This run uses the IHP SG13G2 PDK with a modified .lib file. The gates' delay, capacitance and power values were changed, so the results differ from those of the original IHP SG13G2. The other PDK files (.lef, .gds, wire RC) are unchanged.

$ cat src/rtl/char_pixel_sequencer_if.sv
// Character request and pixel stream links of the glyph pixel sequencer.
interface char_pixel_sequencer_if;
   logic        char_valid;
   logic        char_ready;
   logic [6:0]  char_code;
   logic [23:0] fg_color;
   logic [23:0] bg_color;
   logic        serpentine;
   logic        pix_valid;
   logic        pix_ready;
   logic [23:0] pix_rgb;
   logic        pix_first;
   logic        pix_last;

   // Requester / pixel sink side
   modport master (
      output char_valid, char_code, fg_color, bg_color, serpentine, pix_ready,
      input  char_ready, pix_valid, pix_rgb, pix_first, pix_last
   );

   // Sequencer side
   modport slave (
      input  char_valid, char_code, fg_color, bg_color, serpentine, pix_ready,
      output char_ready, pix_valid, pix_rgb, pix_first, pix_last
   );
endinterface

$ cat src/rtl/char_pixel_sequencer.sv
// Fetches a 5x7 glyph from the font ROM and streams it as GRB pixels,
// row-major, with optional column reversal on odd rows for zig-zag matrices.
//
// state | meaning
// IDLE  | waiting for a character request, char_ready high
// LOAD  | rom_addr holds the code, glyph captured from rom_data
// EMIT  | presenting glyph pixels one per handshake
module char_pixel_sequencer #(
   parameter int COLS       = 5,
   parameter int ROWS       = 7,
   parameter int DATA_WIDTH = 35,
   parameter int ADDR_WIDTH = 7
) (
   input  logic                  clk,
   input  logic                  rst_n,
   char_pixel_sequencer_if.slave bus,
   input  logic                  flush,
   output logic [ADDR_WIDTH-1:0] rom_addr,
   input  logic [DATA_WIDTH-1:0] rom_data,
   output logic                  busy
);

   localparam int COL_W = (COLS > 1) ? $clog2(COLS) : 1;
   localparam int ROW_W = (ROWS > 1) ? $clog2(ROWS) : 1;
   localparam int IDX_W = (DATA_WIDTH > 1) ? $clog2(DATA_WIDTH) : 1;
   localparam logic [COL_W-1:0]      COL_LAST = COL_W'(COLS - 1);
   localparam logic [ROW_W-1:0]      ROW_LAST = ROW_W'(ROWS - 1);
   localparam logic [ADDR_WIDTH-1:0] ADDR_RST = ADDR_WIDTH'(32);

   typedef enum logic [1:0] {IDLE, LOAD, EMIT} state_t;

   state_t                state_q, state_d;
   logic [ADDR_WIDTH-1:0] addr_q, addr_d;
   logic [23:0]           fg_q, fg_d;
   logic [23:0]           bg_q, bg_d;
   logic                  serp_q, serp_d;
   logic [DATA_WIDTH-1:0] glyph_q, glyph_d;
   logic [ROW_W-1:0]      row_q, row_d;
   logic [COL_W-1:0]      col_q, col_d;

   logic [COL_W-1:0]      col_sel;
   logic [IDX_W-1:0]      bit_idx;
   logic                  emit;

   // Next-state: accept, glyph capture, pixel advance; flush overrides all
   always_comb begin
      state_d = state_q;
      addr_d  = addr_q;
      fg_d    = fg_q;
      bg_d    = bg_q;
      serp_d  = serp_q;
      glyph_d = glyph_q;
      row_d   = row_q;
      col_d   = col_q;
      case (state_q)
         IDLE: begin
            if (bus.char_valid) begin
               addr_d  = ADDR_WIDTH'(bus.char_code);
               fg_d    = bus.fg_color;
               bg_d    = bus.bg_color;
               serp_d  = bus.serpentine;
               state_d = LOAD;
            end
         end
         LOAD: begin
            glyph_d = rom_data;
            row_d   = '0;
            col_d   = '0;
            state_d = EMIT;
         end
         EMIT: begin
            if (bus.pix_ready) begin
               if (col_q == COL_LAST) begin
                  col_d = '0;
                  if (row_q == ROW_LAST) begin
                     row_d   = '0;
                     state_d = IDLE;
                  end else begin
                     row_d = row_q + ROW_W'(1);
                  end
               end else begin
                  col_d = col_q + COL_W'(1);
               end
            end
         end
         default: state_d = IDLE;
      endcase
      // A flush in IDLE also blocks the pending request, hence placed last.
      if (flush) begin
         state_d = IDLE;
         addr_d  = addr_q;
         fg_d    = fg_q;
         bg_d    = bg_q;
         serp_d  = serp_q;
         row_d   = '0;
         col_d   = '0;
      end
   end

   // State and datapath registers
   always_ff @(posedge clk or negedge rst_n) begin
      if (!rst_n) begin
         state_q <= IDLE;
         addr_q  <= ADDR_RST;
         fg_q    <= '0;
         bg_q    <= '0;
         serp_q  <= 1'b0;
         glyph_q <= '0;
         row_q   <= '0;
         col_q   <= '0;
      end else begin
         state_q <= state_d;
         addr_q  <= addr_d;
         fg_q    <= fg_d;
         bg_q    <= bg_d;
         serp_q  <= serp_d;
         glyph_q <= glyph_d;
         row_q   <= row_d;
         col_q   <= col_d;
      end
   end

   // Pixel select: all inputs are registers, so outputs hold during stalls.
   always_comb begin
      col_sel = (serp_q && row_q[0]) ? (COL_LAST - col_q) : col_q;
      bit_idx = IDX_W'(DATA_WIDTH - 1)
              - (IDX_W'(row_q) * IDX_W'(COLS) + IDX_W'(col_sel));
   end

   assign emit           = (state_q == EMIT);
   assign busy           = (state_q != IDLE);
   assign rom_addr       = addr_q;
   assign bus.char_ready = (state_q == IDLE);
   assign bus.pix_valid  = emit;
   assign bus.pix_rgb    = emit ? (glyph_q[bit_idx] ? fg_q : bg_q) : 24'h0;
   assign bus.pix_first  = emit && (row_q == '0) && (col_q == '0);
   assign bus.pix_last   = emit && (row_q == ROW_LAST) && (col_q == COL_LAST);

endmodule

$ cat src/flat_wrapper.sv
// flat-port wrapper written by rule: the top's interface ports become plain ports
module char_pixel_sequencer_flat 
#(
   parameter int COLS       = 5,
   parameter int ROWS       = 7,
   parameter int DATA_WIDTH = 35,
   parameter int ADDR_WIDTH = 7
)
  (clk, rst_n, flush, rom_addr, rom_data, busy, bus_char_valid, bus_char_code, bus_fg_color, bus_bg_color, bus_serpentine, bus_pix_ready, bus_char_ready, bus_pix_valid, bus_pix_rgb, bus_pix_first, bus_pix_last);
  char_pixel_sequencer_if bus_i ();
  input  logic clk;
  input  logic rst_n;
  input  logic flush;
  output logic [ADDR_WIDTH-1:0] rom_addr;
  input  logic [DATA_WIDTH-1:0] rom_data;
  output logic busy;
  input wire logic [$bits(bus_i.char_valid)-1:0] bus_char_valid;
  input wire logic [$bits(bus_i.char_code)-1:0] bus_char_code;
  input wire logic [$bits(bus_i.fg_color)-1:0] bus_fg_color;
  input wire logic [$bits(bus_i.bg_color)-1:0] bus_bg_color;
  input wire logic [$bits(bus_i.serpentine)-1:0] bus_serpentine;
  input wire logic [$bits(bus_i.pix_ready)-1:0] bus_pix_ready;
  output wire logic [$bits(bus_i.char_ready)-1:0] bus_char_ready;
  output wire logic [$bits(bus_i.pix_valid)-1:0] bus_pix_valid;
  output wire logic [$bits(bus_i.pix_rgb)-1:0] bus_pix_rgb;
  output wire logic [$bits(bus_i.pix_first)-1:0] bus_pix_first;
  output wire logic [$bits(bus_i.pix_last)-1:0] bus_pix_last;
  assign bus_i.char_valid = bus_char_valid;
  assign bus_i.char_code = bus_char_code;
  assign bus_i.fg_color = bus_fg_color;
  assign bus_i.bg_color = bus_bg_color;
  assign bus_i.serpentine = bus_serpentine;
  assign bus_i.pix_ready = bus_pix_ready;
  assign bus_char_ready = bus_i.char_ready;
  assign bus_pix_valid = bus_i.pix_valid;
  assign bus_pix_rgb = bus_i.pix_rgb;
  assign bus_pix_first = bus_i.pix_first;
  assign bus_pix_last = bus_i.pix_last;
  char_pixel_sequencer #(.COLS(COLS), .ROWS(ROWS), .DATA_WIDTH(DATA_WIDTH), .ADDR_WIDTH(ADDR_WIDTH)) u_core (.clk(clk), .rst_n(rst_n), .bus(bus_i), .flush(flush), .rom_addr(rom_addr), .rom_data(rom_data), .busy(busy));
endmodule
$ cat config.mk
export PLATFORM = ihp-sg13g2
export DESIGN_NAME = char_pixel_sequencer_flat
export DESIGN_NICKNAME = d
export VERILOG_FILES = /design/src/rtl/char_pixel_sequencer_if.sv /design/src/rtl/char_pixel_sequencer.sv /design/src/flat_wrapper.sv
export SDC_FILE = /design/constraint.sdc
export NUM_CORES = 1
export LEC_CHECK = 0
export BUFFER_PORTS_ARGS = -buffer_cell sg13g2_buf_4
export CAP_MARGIN = 30
export CORE_UTILIZATION = 35
export CTS_CLUSTER_DIAMETER = 80
export DETAILED_ROUTE_END_ITERATION = 7
export LIB_FILES = /design/modified/sg13g2_stdcell_typ_1p20V_25C.lib
export PLACE_DENSITY_LB_ADDON = 0.05
export SLEW_MARGIN = 15
export SYNTH_ARGS = -nofsm -noshare
export SYNTH_HDL_FRONTEND = slang
export SYNTH_SLANG_ARGS = --single-unit
$ cat constraint.sdc
create_clock -name clk -period 3.42 [get_ports clk]
set_input_delay 0.684 -clock clk [delete_from_list [all_inputs] [get_ports clk]]
set_output_delay 0.684 -clock clk [all_outputs]
set_load 0.03 [all_outputs]
$ cat ihp-sg13g2_excerpts/config.mk
# Some lines of ihp-sg13g2/config.mk
# The design's config.mk overrides what is set with ?=.
export DONT_USE_CELLS += \
sg13g2_lgcp_1 \
sg13g2_sighold \
sg13g2_slgcp_1 \
sg13g2_dfrbp_2
export MIN_ROUTING_LAYER    ?= Metal2
export MAX_ROUTING_LAYER    ?= Metal5
$ cat ihp-sg13g2_excerpts/tech.lef
# Some lines of ihp-sg13g2/lef/sg13g2_tech.lef
LAYER Metal2
  TYPE ROUTING ;
  DIRECTION VERTICAL ;
  PITCH 0.48 ;
  WIDTH 0.20 ;
END Metal2
LAYER Metal3
  TYPE ROUTING ;
  DIRECTION HORIZONTAL ;
  PITCH 0.42 ;
  WIDTH 0.20 ;
END Metal3
LAYER Metal4
  TYPE ROUTING ;
  DIRECTION VERTICAL ;
  PITCH 0.48 ;
  WIDTH 0.20 ;
END Metal4
LAYER Metal5
  TYPE ROUTING ;
  DIRECTION HORIZONTAL ;
  PITCH 0.42 ;
  WIDTH 0.20 ;
END Metal5
# Some lines of ihp-sg13g2/lef/sg13g2_stdcell.lef
SITE CoreSite
  CLASS CORE ;
  SIZE 0.48 BY 3.78 ;
END CoreSite
$ cat ihp-sg13g2_excerpts/setRC.tcl
# Some lines of ihp-sg13g2/setRC.tcl
# Resistance in kohm and capacitance in pF, per um of wire. Final timing uses extracted values instead.
set_layer_rc -layer Metal2 -resistance 2.53519E-03 -capacitance 1.69121E-04
set_layer_rc -layer Metal3 -resistance 1.54329E-03 -capacitance 1.82832E-04
set_layer_rc -layer Metal4 -resistance 6.31424E-04 -capacitance 1.66454E-04
set_layer_rc -layer Metal5 -resistance 6.84051E-04 -capacitance 8.57431E-05
set_wire_rc -signal -resistance 2.07259E-03 -capacitance 1.73072E-04
set_wire_rc -clock -resistance 2.48603E-03 -capacitance 1.44812E-04
$ cat ihp-sg13g2_excerpts/modified/cells.lib
/* modified .lib (not the original values) */
/* Excerpt of the modified library that the flow read. Cells: for some kinds of gate, the type with
   the most instances after synthesis of the first run. Some cells of the worst setup path after
   synthesis of the first run are included. Delay tables are given for some arcs of that path, cut
   to the rows and columns near its slews and loads. Where several tables fit an arc's edges, the
   slowest sets its delay; tables that set no delay on this path are left out. The other tables are
   samples, cut to their first index points. Other cells, attributes and tables are omitted. */
/* /design/modified/sg13g2_stdcell_typ_1p20V_25C.lib (modified) */
library (sg13g2_stdcell_typ_1p20V_25C) {
  delay_model : table_lookup;
  capacitive_load_unit (1,pf);
  leakage_power_unit : "1pW";
  time_unit : "1ns";
  voltage_unit : "1V";
  input_threshold_pct_fall : 50;
  input_threshold_pct_rise : 50;
  nom_voltage : 1.2;
  output_threshold_pct_fall : 50;
  output_threshold_pct_rise : 50;
  slew_lower_threshold_pct_fall : 20;
  slew_lower_threshold_pct_rise : 20;
  slew_upper_threshold_pct_fall : 80;
  slew_upper_threshold_pct_rise : 80;
  power_lut_template (POWER_7x7ds1) {
    variable_1 : input_transition_time;
    variable_2 : total_output_net_capacitance;
  }
  lu_table_template (TIMING_DELAY_7x7ds1) {
    variable_1 : input_net_transition;
    variable_2 : total_output_net_capacitance;
  }
  power_lut_template (passive_POWER_7x1ds1) {
    variable_1 : input_transition_time;
  }
  cell (sg13g2_a21o_1) {
    area : 12.7008;
    pin (X) {
      direction : "output";
      function : "((A1*A2)+B1)";
      timing () {
        related_pin : "A1";
        timing_sense : positive_unate;
        timing_type : combinational;
        when : "!B1";
        cell_fall (TIMING_DELAY_7x7ds1) {
          index_1 ("0.0186, 0.0966");
          index_2 ("0.001, 0.0234");
          values ( \
            "0.115039, 0.194587", \
            "0.152392, 0.232788" \
          );
        }
      }
    }
    pin (A1) {
      direction : "input";
      capacitance : 0.00222842;
    }
    pin (A2) {
      direction : "input";
      capacitance : 0.00230202;
    }
    pin (B1) {
      direction : "input";
      capacitance : 0.00215794;
    }
  }
  cell (sg13g2_a21oi_1) {
    area : 9.072;
    cell_leakage_power : 251.849;
    pin (Y) {
      direction : "output";
      function : "!((A1*A2)+B1)";
    }
    pin (A1) {
      direction : "input";
      capacitance : 0.00247141;
    }
    pin (A2) {
      direction : "input";
      capacitance : 0.00250058;
    }
    pin (B1) {
      direction : "input";
      capacitance : 0.0023602;
    }
  }
  cell (sg13g2_and2_1) {
    area : 9.072;
    cell_leakage_power : 194.03;
    pin (X) {
      direction : "output";
      function : "(A*B)";
      timing () {
        related_pin : "A";
        timing_sense : positive_unate;
        timing_type : combinational;
        cell_rise (TIMING_DELAY_7x7ds1) {
          index_1 ("0.0186, 0.0966, 0.174");
          index_2 ("0.001, 0.0234");
          values ( \
            "0.0828719, 0.168853", \
            "0.123109, 0.210306", \
            "0.149514, 0.237744" \
          );
        }
      }
      internal_power () {
        related_pin : "B";
        rise_power (POWER_7x7ds1) {
          index_1 ("0.0186, 0.0966, 0.174");
          index_2 ("0.001, 0.0234, 0.039");
          values ( \
            "0.00437045, 0.00459555, 0.00459687", \
            "0.00423257, 0.00443407, 0.00448795", \
            "0.00420745, 0.00437542, 0.00439486" \
          );
        }
      }
    }
    pin (A) {
      direction : "input";
      capacitance : 0.00254256;
    }
    pin (B) {
      direction : "input";
      capacitance : 0.00253612;
    }
  }
  cell (sg13g2_buf_1) {
    area : 7.2576;
    cell_leakage_power : 170.991;
    pin (X) {
      direction : "output";
      function : "A";
    }
    pin (A) {
      direction : "input";
      capacitance : 0.00219549;
    }
  }
  cell (sg13g2_buf_8) {
    area : 23.5872;
    pin (X) {
      direction : "output";
      function : "A";
      timing () {
        related_pin : "A";
        timing_sense : positive_unate;
        timing_type : combinational;
        cell_rise (TIMING_DELAY_7x7ds1) {
          index_1 ("0.174, 0.3294, 0.6408");
          index_2 ("0.001, 0.1872, 0.312");
          values ( \
            "0.130104, 0.213682, 0.261668", \
            "0.169228, 0.257716, 0.305314", \
            "0.223172, 0.322171, 0.368996" \
          );
        }
      }
    }
    pin (A) {
      direction : "input";
      capacitance : 0.00830881;
    }
  }
  cell (sg13g2_dfrbpq_1) {
    area : 48.9888;
    cell_leakage_power : 1342.66;
    pin (Q) {
      direction : "output";
      function : "IQ";
      timing () {
        related_pin : "CLK";
        timing_sense : non_unate;
        timing_type : rising_edge;
        cell_fall (TIMING_DELAY_7x7ds1) {
          index_1 ("0.0186, 0.0966");
          index_2 ("0.001, 0.0234, 0.039, 0.0648");
          values ( \
            "0.253027, 0.342954, 0.399719, 0.493409", \
            "0.314706, 0.404839, 0.461829, 0.55547" \
          );
        }
      }
    }
    pin (CLK) {
      direction : "input";
      capacitance : 0.00285277;
      internal_power () {
        rise_power (passive_POWER_7x1ds1) {
          index_1 ("0.0186, 0.0966, 0.174");
          values ( \
            "0.00673855, 0.0065029, 0.00651901" \
          );
        }
      }
    }
    pin (D) {
      direction : "input";
      capacitance : 0.00146221;
    }
    pin (RESET_B) {
      direction : "input";
      capacitance : 0.00523926;
    }
    ff (IQ,IQN) {
      clear : "RESET_B'";
      clocked_on : "CLK";
      next_state : "D";
    }
  }
  cell (sg13g2_inv_1) {
    area : 5.4432;
    cell_leakage_power : 168.849;
    pin (Y) {
      direction : "output";
      function : "!(A)";
      timing () {
        related_pin : "A";
        timing_sense : negative_unate;
        timing_type : combinational;
        cell_rise (TIMING_DELAY_7x7ds1) {
          index_1 ("0.0186, 0.0966, 0.174");
          index_2 ("0.001, 0.0234");
          values ( \
            "0.020976, 0.0865948", \
            "0.0406301, 0.129927", \
            "0.0504485, 0.164251" \
          );
        }
      }
    }
    pin (A) {
      direction : "input";
      capacitance : 0.00260938;
    }
  }
  cell (sg13g2_mux2_1) {
    area : 18.144;
    cell_leakage_power : 411.386;
    pin (X) {
      direction : "output";
      function : "(!S*A0)+(S*A1)";
      timing () {
        related_pin : "S";
        timing_sense : negative_unate;
        timing_type : combinational;
        when : "(A0 * !A1)";
        cell_fall (TIMING_DELAY_7x7ds1) {
          index_1 ("0.0186, 0.0966, 0.174, 0.3294");
          index_2 ("0.001, 0.0234, 0.039");
          values ( \
            "0.185733, 0.274277, 0.322687", \
            "0.230469, 0.318916, 0.36749", \
            "0.258976, 0.347265, 0.396038", \
            "0.299868, 0.388282, 0.436922" \
          );
        }
      }
      internal_power () {
        related_pin : "S";
        rise_power (POWER_7x7ds1) {
          index_1 ("0.0186, 0.0966, 0.174");
          index_2 ("0.001, 0.0234, 0.039");
          values ( \
            "0.00816909, 0.00851163, 0.00853638", \
            "0.00808689, 0.00841206, 0.00846462", \
            "0.00805881, 0.00832026, 0.0083757" \
          );
        }
      }
    }
    pin (A0) {
      direction : "input";
      capacitance : 0.00266933;
    }
    pin (A1) {
      direction : "input";
      capacitance : 0.00276923;
    }
    pin (S) {
      direction : "input";
      capacitance : 0.0048483;
    }
  }
  cell (sg13g2_nand2_1) {
    area : 7.2576;
    cell_leakage_power : 164.929;
    pin (Y) {
      direction : "output";
      function : "!(A*B)";
      timing () {
        related_pin : "B";
        timing_sense : negative_unate;
        timing_type : combinational;
        cell_rise (TIMING_DELAY_7x7ds1) {
          index_1 ("0.0186, 0.0966");
          index_2 ("0.001, 0.0234");
          values ( \
            "0.0447497, 0.152501", \
            "0.0882799, 0.225569" \
          );
        }
      }
    }
    pin (A) {
      direction : "input";
      capacitance : 0.00242418;
    }
    pin (B) {
      direction : "input";
      capacitance : 0.00250162;
    }
  }
  cell (sg13g2_nor2_1) {
    area : 7.2576;
    cell_leakage_power : 206.48;
    pin (Y) {
      direction : "output";
      function : "!(A+B)";
      timing () {
        related_pin : "A";
        timing_sense : negative_unate;
        timing_type : combinational;
        cell_rise (TIMING_DELAY_7x7ds1) {
          index_1 ("0.0186, 0.0966");
          index_2 ("0.001, 0.0234");
          values ( \
            "0.0482401, 0.198855", \
            "0.0754522, 0.234646" \
          );
        }
      }
    }
    pin (A) {
      direction : "input";
      capacitance : 0.00294946;
    }
    pin (B) {
      direction : "input";
      capacitance : 0.00283149;
    }
  }
  cell (sg13g2_o21ai_1) {
    area : 9.072;
    cell_leakage_power : 214.022;
    pin (Y) {
      direction : "output";
      function : "!((A1+A2)*B1)";
      timing () {
        related_pin : "A2";
        timing_sense : negative_unate;
        timing_type : combinational;
        cell_rise (TIMING_DELAY_7x7ds1) {
          index_1 ("0.0186, 0.0966, 0.174");
          index_2 ("0.001, 0.0234, 0.039");
          values ( \
            "0.101177, 0.37431, 0.560063", \
            "0.152063, 0.435946, 0.622309", \
            "0.187778, 0.496155, 0.683276" \
          );
        }
      }
    }
    pin (A1) {
      direction : "input";
      capacitance : 0.00269724;
    }
    pin (A2) {
      direction : "input";
      capacitance : 0.00267248;
    }
    pin (B1) {
      direction : "input";
      capacitance : 0.0025677;
    }
  }
  cell (sg13g2_or2_1) {
    area : 9.072;
    cell_leakage_power : 206.811;
    pin (X) {
      direction : "output";
      function : "(A+B)";
      timing () {
        related_pin : "A";
        timing_sense : positive_unate;
        timing_type : combinational;
        cell_rise (TIMING_DELAY_7x7ds1) {
          index_1 ("0.0186, 0.0966");
          index_2 ("0.001, 0.0234");
          values ( \
            "0.077786, 0.168831", \
            "0.129072, 0.220839" \
          );
        }
      }
    }
    pin (A) {
      direction : "input";
      capacitance : 0.00202437;
    }
    pin (B) {
      direction : "input";
      capacitance : 0.00188364;
    }
  }
  cell (sg13g2_xnor2_1) {
    area : 14.5152;
    cell_leakage_power : 299.941;
    pin (Y) {
      direction : "output";
      function : "!(A^B)";
      timing () {
        related_pin : "A";
        timing_sense : non_unate;
        timing_type : combinational;
        cell_rise (TIMING_DELAY_7x7ds1) {
          index_1 ("0.0186, 0.0966, 0.174");
          index_2 ("0.001, 0.0234");
          values ( \
            "0.0652753, 0.223698", \
            "0.0983254, 0.2623", \
            "0.118857, 0.29564" \
          );
        }
      }
    }
    pin (A) {
      direction : "input";
      capacitance : 0.00399147;
    }
    pin (B) {
      direction : "input";
      capacitance : 0.0036127;
    }
  }
}
# results with the modified .lib
# Use of the excerpt's cells after synthesis of the first run
synth_cells_by_type:
  columns: ["cell_type", "n", "area_um2"]
  rows:
  - ["mux2_1", 114, 2068.4]
  - ["dfrbpq_1", 99, 4849.9]
  - ["and2_1", 52, 471.7]
  - ["o21ai_1", 17, 154.2]
  - ["buf_1", 14, 101.6]
  - ["nand2_1", 14, 101.6]
  - ["buf_8", 13, 306.6]
  - ["inv_1", 9, 49.0]
  - ["nor2_1", 8, 58.1]
  - ["a21oi_1", 7, 63.5]
  - ["xnor2_1", 5, 72.6]
  - ["a21o_1", 3, 38.1]
  - ["or2_1", 3, 27.2]
  - ["other types (21)", 68, 1195.6]
  - ["all cells", 426, 9558.1]

# Cell delays on the worst setup path before layout of the first run
# Ideal clock, no wire load.
synth_path_start:
  path_kind: "register to output"
  launch_clock_arrival_ns: 0.0000
synth_path_arcs:
  columns: ["cell_type", "pins", "edge_in_out", "in_slew_ns", "fanout", "load_pF", "arc_delay_ns", "out_arrival_ns"]
  rows:
  - ["dfrbpq_1", "CLK->Q", "rise->fall", 0.0000, 5, 0.0297, 0.3512, 0.3512]
  - ["o21ai_1", "A2->Y", "fall->rise", 0.1600, 2, 0.0076, 0.2702, 0.6215]
  - ["nand2_2", "B->Y", "rise->fall", 0.2224, 2, 0.0048, 0.1483, 0.7698]
  - ["nand2_1", "B->Y", "fall->rise", 0.0852, 1, 0.0040, 0.0998, 0.8696]
  - ["xnor2_1", "A->Y", "rise->rise", 0.0726, 3, 0.0192, 0.2201, 1.0897]
  - ["mux2_1", "S->X", "rise->fall", 0.2268, 1, 0.0022, 0.2778, 1.3675]
  - ["a21o_1", "A1->X", "fall->fall", 0.0453, 1, 0.0024, 0.1329, 1.5004]
  - ["a221oi_1", "A2->Y", "fall->rise", 0.0326, 1, 0.0084, 0.2381, 1.7385]
  - ["buf_8", "A->X", "rise->rise", 0.2198, 6, 0.0532, 0.1655, 1.9040]
  - ["buf_16", "A->X", "rise->rise", 0.0525, 10, 0.0489, 0.0901, 1.9940]
  - ["mux2_1", "S->X", "rise->fall", 0.0303, 1, 0.0300, 0.3015, 2.2955]
synth_capture:
  arrival_ns: 2.2955
  required_time_ns: 2.7360
  path_slack_ns: 0.4405

# results with the modified .lib
==> metrics.txt, run 1 <==
IO Count=132; CP Launch Type=flop; filler-free cell count of the finished design=about 630; Area Growth Syn to Fin=29.67%; register area share after synthesis=50.74%; Metal4 routed WL=between 200 and 250 µm; first-pass GRT wire length=28760 µm; RSZ-0062 raised after global routing=true; Pleak=approximately 1700 nW; fin worst setup slack=-0.007807 ns; status=complete, but fails checks; Iteration-0 DRC Markers=180; post-route ant nets=0; DR WL/cell=29.78 µm; CP Class=reg2out; Metal2 wire length=a little over 9000 µm; DR DRC count=0; register bit count reported by yosys=99; routed wire length=18790 µm; Worst Tran Pin Value=about 0.57 ns; die height=200.3 µm; RD Place Congestion=0.5435; CTS tree=built; die area=~0.04 mm²; Final Net Count=between 700 and 800; max frequency=291.7 MHz; Core Area=0.02676 mm²; Slew Viols, Final=0; initial antenna violation count=0; Min-Delay Path Class=reg2reg; Vias=around 3700; maxcap violations=0; Yosys cell types=34; GRT Resource Usage Total=roughly 6.5%; fin crit period=3.428 ns; synth warn=1; n_diodes=0; CP Data Required Time=2.74 ns; Synthesized Nets=~520; Initial Utilization=35.72%; violated checks=fanout limit, setup timing; clock tree buffer depth=2; max-fanout violation count=1; pin count of the biggest net entering global routing=17; Tcrit/Tclk final=100.2%; TritonCTS buffer count=17; tap cell count=0; vias in the first global route=roughly 4200; row count=43; CP endpoint kind=output pin; number of hold-slack violations in the final timing report=0; power density cells=about 210 mW/mm²; Cells after Synth=426; drt first pass iters=4; critical path arrival=2.74 ns; Final Util=46.32%; clock sink count=between 90 and 100; Chip Width=~200 µm; CP Max Fanout=8; share of layout cells above drive strength 1=29.16%; Post-DP HPWL=14880 µm; cell area after synthesis=0.009558 mm²; Metal3 WL=9241 µm; Slew HR=77.25%; clk slew on worst S/H paths=roughly 0.030 ns; CTS root buf=buf_8; R2R setup slack=1.36 ns; final number of setup-violating endpoints=1; PortBufs=131; ys flop type=dfrbpq_1; H-tree levels=4; later-pin clock latency in the skew report=0.33 ns; placed instance count=586; Max VDD drop=2.553 mV; GRT overflow=0; mean post-synth cell area=22.44 µm²; Vias/cell=5.834; fill cell count=1535; Post-Route Skew=0.002618 ns
sequential cells by signal, indices dropped and copies added, names as in the netlist:
| signal | flops |
|---|---|
| u_core.col_q | 3 |
| u_core.row_q | 3 |
| u_core.bg_q | 24 |
| u_core.fg_q | 24 |
| u_core.glyph_q | 35 |
| u_core.state_q | 2 |
| u_core.serp_q | 1 |
| u_core.rom_addr | 7 |
power by group:
group / total (W) / internal [W] / switching, W
Sequential: 0.00122 / 0.00114 / 0.0000774
Combinational: 0.000534 / 0.000316 / 0.000218
Clock: 0.000886 / 0.000526 / 0.000359
logic make-up (layout without fill, tap and decap cells):
family | count (synthesis) | count (layout) | share of synthesized area [%]
compound gates | 35 | 35 | 3.776
xor+xnor | 9 | 9 | 1.367
buf+inv | 44 | 249 | 7.536
flops | 99 | 99 | 50.74
mux | 124 | 124 | 25.44
simple gates | 115 | 115 | 11.14
synthesized netlist by cell type, drive strengths merged, types with 6 or more instances:
cell type | number | area [µm²]
o21ai | 17 | 154.2
mux2 | 115 | 2088
a21oi | 9 | 92.53
inv | 10 | 56.25
and2 | 52 | 471.7
mux4 | 9 | 342.9
dfrbpq | 99 | 4850
buf | 34 | 664.1
nand4 | 6 | 65.32
nor2 | 9 | 68.95
nand2 | 16 | 123.4
layer usage:
layer   global-route usage [%]  share of wire (%)
Metal2                   14.98                 50
Metal3                   11.30                 49
Metal4                 0.04429                1.1
Metal5                       0                  0
cell usage in the layout (no fill, tap or decap), drive strengths merged:
| cell type | synthesis | routed |
|---|---|---|
| a221oi | 3 | 3 |
| nor4 | 3 | 3 |
| nor3 | 4 | 4 |
| a21oi | 9 | 9 |
| or2 | 3 | 3 |
| buf | 34 | 226 |
| dfrbpq | 99 | 99 |
| nand2 | 16 | 16 |
| nand2b | 4 | 4 |
| o21ai | 17 | 17 |
| a21o | 3 | 3 |
| xnor2 | 5 | 5 |
| and4 | 3 | 3 |
| and3 | 2 | 2 |
| nor2 | 9 | 9 |
| nand4 | 6 | 6 |
| inv | 10 | 23 |
| nand3 | 5 | 5 |
| nand3b | 4 | 4 |
| nor2b | 4 | 4 |
| a22oi | 3 | 3 |
| mux2 | 115 | 115 |
| and2 | 52 | 52 |
| xor2 | 4 | 4 |
| mux4 | 9 | 9 |
layout make-up:
| cell class | instances | area [µm²] | share of cell area (%) |
|---|---|---|---|
| Clock buffer | 17 | 749.3 | 6.046 |
| Multi-Input combinational cell | 283 | 3993 | 32.22 |
| Inverter | 10 | 56.25 | 0.4538 |
| Sequential cell | 99 | 4859 | 39.20 |
| Timing Repair Buffer | 209 | 2665 | 21.50 |
| Clock inverter | 13 | 70.76 | 0.5709 |
repair_timing:
| item | 4_1_cts | 5_1_grt |
|---|---|---|
| endpoints found under the setup margin | 24 | 24 |
| hold buffers | 0 | 0 |
| setup buffers | 11 | 4 |
| pin swaps | 7 | 4 |
| gates resized for setup | 17 | 8 |
final timing paths:
check / to / from / depth (start not counted)
max: bus_pix_rgb[9] / u_core.col_q[1] / 11
min: u_core.bg_q[11] / u_core.bg_q[11] / 1
max reg2reg: u_core.row_q[1] / u_core.state_q[0] / 7
min reg2reg: u_core.bg_q[11] / u_core.bg_q[11] / 1
max in group asynchronous: u_core.glyph_q[20] / rst_n / 4
min in group asynchronous: u_core.fg_q[22] / rst_n / 1
worst max-delay path, stage by stage, from the launching register on:
cell and delay (ns):
dfrbpq_2 0.35, o21ai_1 0.26, nand2_2 0.18, nand2_2 0.10, xnor2_1 0.16, buf_2 0.15, mux4_1 0.29, a221oi_1 0.24
buf_4 0.21, buf_8 0.11, mux2_1 0.24, buf_4 0.12
through the flow:
step	setup TNS [ns]	instance area, µm²	setup slack, ns	total power, W	hold slack (ns)
after floorplan	0	9558	0.4405	0.001584	0.4572
after global placement	0	11290	0.06112	0.001737	0.4881
after detailed placement	0	11290	0.0006379	0.001739	0.4895
after CTS	-0.5069	12310	-0.05272	0.002671	0.5072
after global routing	-4.205	12390	-0.2026	0.002775	0.5111
final	-0.007807	12390	-0.007807	0.002637	0.4992
No activity file was read; power rests on OpenSTA's default activity.
==> inputs of run 2 (changes only) <==
ABC_AREA = 1   (was not set)
# results with the modified .lib
==> run 2 against run 1 <==
Against the previous run:
- utilization is 3.9 points higher
- design area up 0.41%
- the run still ends with fanout limit, setup timing unresolved
- largest cell class unchanged
- power grew 13%
- critical path depth increased by 8
- largest power group unchanged
- clock-buffer cell count stayed put
- non-clock buffer count shrank 6
- global-route usage is 0.34 points higher
- critical endpoint is now bus_pix_rgb[11]
- first-iteration DRC count down 24%
- setup slack lost 0.037 ns
==> metrics.txt, run 2 <==
Largest stage delay, worst path=0.34 ns; Worst Tran Pin Value=0.4854 ns; DR WL/cell=approximately 28 µm; Area Growth Syn to Fin=38.68%; Synthesized Nets=563; register area=0.004854 mm²; Tcrit/Tclk final=101.3%; final number of setup-violating endpoints=14; power density cells=239.4 mW/mm²; routed wire length=19000 µm; clock sink count=between 90 and 100; CP Max Fanout=7; Largest regs=u_core.glyph_q (35), u_core.bg_q (24), u_core.fg_q (24); register bit count reported by yosys=99; fill cell count=1402; post-route ant nets=0; first-pass GRT wire length=29200 µm; Critical Path Start=u_core.col_q[0]; PortBufs=131; Chip Width=195.1 µm; Yosys cell types=26; number of hold-slack violations in the final timing report=0; Cells after Synth=467; share of layout cells above drive strength 1=36.20%; R2R setup slack=1.58 ns; tap cell count=0; r2r endpoint=u_core.bg_q[1]; vias in the first global route=approximately 4200; Yosys top cell area share=54.04%; H-tree levels=4; Largest register FFs=35; RSZ-0062 raised after global routing=true; dpl ws=-0.02511 ns; GRT Resource Usage Total=6.842%; Max VDD drop=1.957 mV; Min-Delay Path Class=reg2reg; synth warn=1; RD Place Congestion=0.5463; Initial Utilization=36.23%; Iteration-0 DRC Markers=136; cell area after synthesis=0.008974 mm²; Metal2 wire length=10130 µm; most common cell after layout, fill and taps aside=buf_4; Vias=3713; footprint of the multi-input gates=0.003917 mm²; worst r2r src=u_core.state_q[1]; top cells by area, synth=dfrbpq_1 54%, mux2_1 18%, a21oi_1 5.3%, nor2b_1 3.6%, nor3_1 3.6%; pin count of the biggest net entering global routing=17; Metal3 WL=8724 µm; later-pin clock latency in the skew report=0.33 ns; drt first pass iters=4; max-fanout violation count=1; Post-Route Skew=0.003852 ns; register area share after synthesis=54.04%; clk slew on worst S/H paths=0.03 ns; clock tree buffer depth=2; IO Count=around 130; violated checks=fanout limit, setup timing; DR DRC count=0; Metal4 routed WL=151 µm; critical path arrival=2.78 ns; ys flop type=dfrbpq_1; initial antenna violation count=0; die height=195.1 µm; row count=41; Yosys top cell by area=dfrbpq_1; GRT overflow=0; mean post-synth cell area=approximately 19 µm²; CP Data Required Time=2.74 ns; Hold WS=0.4652 ns; Vias/cell=5.509; Slew HR=80.64%; fin worst setup slack=-0.04478 ns; maxcap violations=0; CP Class=reg2out; crit-path most repeated cell=buf_1; Worst Setup EP=bus_pix_rgb[11]; TritonCTS buffer count=17; Top reg by flops=u_core.glyph_q; worst hold stages=2; CTS root buf=buf_8; die area=approximately 0.038 mm²; status=complete, but fails checks; Core Area=0.02477 mm²; Post-DP HPWL=15240 µm; n_diodes=0; CTS tree=built; worst-path cell chain=nor3_2 > xnor2_1 > nor2b_2 > buf_1 > nor2_1 > nor3_1 > nor2b_1 > xor2_1 > buf_1 > nor3_1 > nor2b_1 > nor2_1 > inv_2 > nand2_2 > buf_8 > buf_1 > nor2_2 > nor3_2 > buf_4; Pleak=about 1500 nW; cells on worst reg2reg path=8; CP endpoint kind=output pin; Final Net Count=759; top cells by count, synth=99 x dfrbpq_1, 91 x mux2_1, 52 x a21oi_1; Slew Viols, Final=0; CP Launch Type=flop; Slowest cell on crit path=dfrbpq_2; most common cell in the netlist=dfrbpq_1; fin crit period=about 3.5 ns; most frequent cells in the layout=125 x buf_4, 97 x dfrbpq_1, 91 x mux2_1; max frequency=288.6 MHz
-- run 2: changes by cell type after synthesis, sizes merged, moves of 20 or more --
cell   previous run  this run
nor2              9        57
inv              10        30
a21oi             9        53
mux2            115        91
nor3              4        38
nor2b             4        36
and2             52         1
-- run 2: power breakdown --
part	switching [W]	internal [W]
logic	0.000444	0.000416
clock network	0.000355	0.000526
registers	0.0000918	0.00114
total	0.000891	0.00209
-- run 2: how the worst min path moves through the flow --
stage	from	end	slack, ns
final	u_core.rom_addr[5]	u_core.rom_addr[5]	0.47
after global routing	u_core.rom_addr[5]	u_core.rom_addr[5]	0.49
after global placement	u_core.rom_addr[5]	u_core.rom_addr[5]	0.45
after CTS	u_core.rom_addr[5]	u_core.rom_addr[5]	0.47
after floorplan	u_core.serp_q	u_core.serp_q	0.42
after detailed placement	u_core.rom_addr[5]	u_core.rom_addr[5]	0.46
-- run 2: worst max-delay path, delay by kind of cell, from the launching register on --
kind | cells | cell delay (ns)
simple gates | 11 | 1.13
buf+inv | 6 | 0.70
flops | 1 | 0.34
xor+xnor | 2 | 0.27
-- run 2: through the flow --
stage,TNS [ns],total power [W],cells,cell area [µm²],util (%)
6_report,-0.2406,0.002979,674,12450,50.24
5_1_grt,-6.656,0.003155,674,12450,50.24
4_1_cts,-0.6152,0.002980,671,12300,49.65
3_5_place_dp,-0.04372,0.002006,630,11150,44.99
3_3_place_gp,0,0.002004,630,11150,44.99
2_1_floorplan,0,0.001710,467,8974,-
-- run 2: area by class of cell --
cell class              count  area share [%]
repair buffers            203           21.53
clock inverters            13          0.5686
clock buffers              17           6.021
flip-flops and latches     99           39.00
multi-input cells         312           31.48
inverters                  30           1.400
-- run 2: repair_timing --
item / 4_1_cts / 5_1_grt
resized for setup: 48 / 17
pin swaps: 10 / 7
hold buffers: 0 / 0
setup endpoints to repair: 24 / 24
setup buffers: 11 / 3
-- run 2: logic make-up (layout without fill, tap and decap cells) --
logic type / count (synthesis) / after routing / synth area share [%]
AO/OA/AOI/OAI: 59 / 59 / 6.105
flip-flops: 99 / 99 / 54.04
XOR/XNOR: 10 / 10 / 1.617
AND/OR/NAND/NOR: 152 / 152 / 15.18
multiplexers: 91 / 91 / 18.40
buffers and inverters: 56 / 263 / 4.650
-- run 2: layer usage --
| layer | GRT usage [%] | part of all wire, % |
|---|---|---|
| Metal3 | 11.34 | 46 |
| Metal2 | 16.56 | 53 |
| Metal4 | 0 | 0.79 |
| Metal5 | 0 | 0 |
==> inputs of run 3 (changes only) <==
BUFFER_PORTS_ARGS = not set   (was -buffer_cell sg13g2_buf_4)
DONT_BUFFER_PORTS = 1   (was not set)
# results with the modified .lib
==> run 3 against run 2 <==
Against the previous run:
- the run ends with fanout limit unresolved
- combinational power is 3.0% lower
- design area is 11% lower
- sequential cell count stayed put
- largest cell class unchanged
- via count is 10% lower
- clock skew is 0.0019 ns lower
- register-to-register slack worse by 0.57 ns
- clock power is 0.5% higher
- utilization is 5.7 points lower
- largest power group unchanged
==> metrics.txt, run 3 (same netlist as run 2, synthesis figures left out) <==
number of hold-slack violations in the final timing report=0; tap cell count=0; fill cell count=1442; pin count of the biggest net entering global routing=100; share of layout cells above drive strength 1=27.52%; most frequent cells in the layout=95 x dfrbpq_1, 91 x mux2_1, 39 x inv_1; Iteration-0 DRC Markers=98; Cell Area, Placed=roughly 0.0094 mm²; Largest register FFs=35; vias in the first global route=3728; Hold Path Sink=u_core.rom_addr[5]; n_diodes=0; H-tree levels=4; status=complete, but fails checks; clock tree buffer depth=2; CP Data Required Time=2.74 ns; Max VDD drop=between 2 and 2.5 mV; worst hold stages=1; IO Count=132; Post-Route Skew=0.001909 ns; worst-path cell chain=inv_2 > nor3_2 > xnor2_1 > nor2b_2 > nor3_2 > nor2_2 > buf_1 > xnor2_1 > buf_8 > a21oi_1 > nand2_2 > a21oi_2 > a21oi_2 > nand2_2 > buf_8 > buf_8 > nor2_2 > nor3_2 > buf_8; Largest regs=u_core.glyph_q (35), u_core.bg_q (24), u_core.fg_q (24); Initial Utilization=roughly 36%; Setup TNS=0 ns; CP Class=reg2out; maxcap violations=0; clk slew on worst S/H paths=~0.030 ns; crit-path most repeated cell=buf_8; GRT Resource Usage Total=6.385%; max frequency=295.4 MHz; power density cells=269.5 mW/mm²; CTS tree=built; Slowest cell on crit path=dfrbpq_2; first-pass GRT wire length=26830 µm; critical path arrival=~2.7 ns; Slew Viols, Final=0; RSZ-0062 raised after global routing=true; Vias=3324; CP Max Fanout=8; GRT overflow=0; Final Util=44.55%; cells on worst reg2reg path=7; routed wire length=around 18000 µm; PortBufs=0; DR DRC count=0; most common cell after layout, fill and taps aside=dfrbpq_1; CP endpoint kind=output pin; later-pin clock latency in the skew report=0.33 ns; drt first pass iters=4; Core Area=0.02477 mm²; DR WL/cell=32.62 µm; post-route ant nets=0; Top reg by flops=u_core.glyph_q; CP Launch Type=flop; Pleak=between 1500 and 2000 nW; Final Net Count=641; Post-DP HPWL=13600 µm; Largest stage delay, worst path=0.31 ns; initial antenna violation count=0; R2R setup slack=about 1.0 ns; CTS root buf=buf_8; Tcrit/Tclk final=99.00%; clock sink count=99; row count=41; Vias/cell=5.978; Chip Width=approximately 200 µm; min-delay src=bus_char_code[5]; Final Instance Area=0.01104 mm²; die height=195.1 µm; die area=between 0.03 and 0.04 mm²; r2r endpoint=u_core.fg_q[22]; Min-Delay Path Class=in2reg; Critical Path Start=u_core.serp_q; TritonCTS buffer count=17; worst r2r src=u_core.state_q[1]; final number of setup-violating endpoints=0; violated checks=fanout limit; Worst Tran Pin Value=0.5365 ns; RD Place Congestion=0.5350; Area Growth Syn to Fin=22.97%; Slew HR=78.60%; max-fanout violation count=1; fin crit period=3.386 ns
[run 3: how the worst max path moves through the flow]
| stage | end | slack, ns | cells after the start |
|---|---|---|---|
| 2_1_floorplan | bus_pix_rgb[10] | 0.42 | 21 |
| 3_3_place_gp | bus_pix_rgb[21] | -0.05 | 20 |
| 3_5_place_dp | bus_pix_rgb[23] | -0.05 | 21 |
| 4_1_cts | bus_pix_rgb[2] | -0.002 | 22 |
| 5_1_grt | bus_pix_rgb[16] | -0.19 | 22 |
| 6_report | bus_pix_rgb[17] | 0.03 | 19 |
[run 3: final cells by class]
cell class              count  area [µm²]  area share [%]
inverters                  30       174.2           1.578
repair buffers             85        1194           10.82
multi-input cells         312        3990           36.16
flip-flops and latches     99        4857           44.02
clock buffers              17       749.3           6.791
clock inverters            13       70.76          0.6412
[run 3: report_power, final]
group | switching, W | internal [W] | total (W)
Sequential | 0.000107 | 0.00115 | 0.00125
Clock | 0.000358 | 0.000526 | 0.000886
Combinational | 0.000415 | 0.000419 | 0.000834
Total | 0.000881 | 0.00209 | 0.00297
[run 3: critical path: cells and delay by family (launching register included)]
kind                      cells  cell delay [ns]
buffers and inverters         6             0.60
and+or+nand+nor               8             0.84
xor gates and xnor gates      2             0.26
AOI/OAI and AO/OA             3             0.34
DFF                           1             0.31
[run 3: through the flow]
step                      total power (W)  hold WS [ns]  std cells  setup WS [ns]
final                            0.002974        0.4588        556        0.03429
after CTS                        0.002912        0.4380        554      -0.002168
after floorplan                  0.001710        0.4225        467         0.4213
after global placement           0.001911        0.4461        509       -0.04671
after global routing             0.003144        0.4342        556        -0.1916
after detailed placement         0.001908        0.4487        509       -0.04693
[run 3: routing by layer]
metal / global-route usage [%] / up-vias / wire, µm
Metal1: - / 1817 / -
Metal2: 15.21 / 1498 / 9766
Metal4: 0 / 0 / 47
Metal3: 10.77 / 9 / 8323
Metal5: 0 / - / 0
[run 3: what timing repair did]
item | in CTS | in global routing
setup buffers | 15 | 2
hold buffers | 0 | 0
pin swaps | 16 | 21
setup endpoints to repair | 24 | 24
resized for setup | 42 | 64
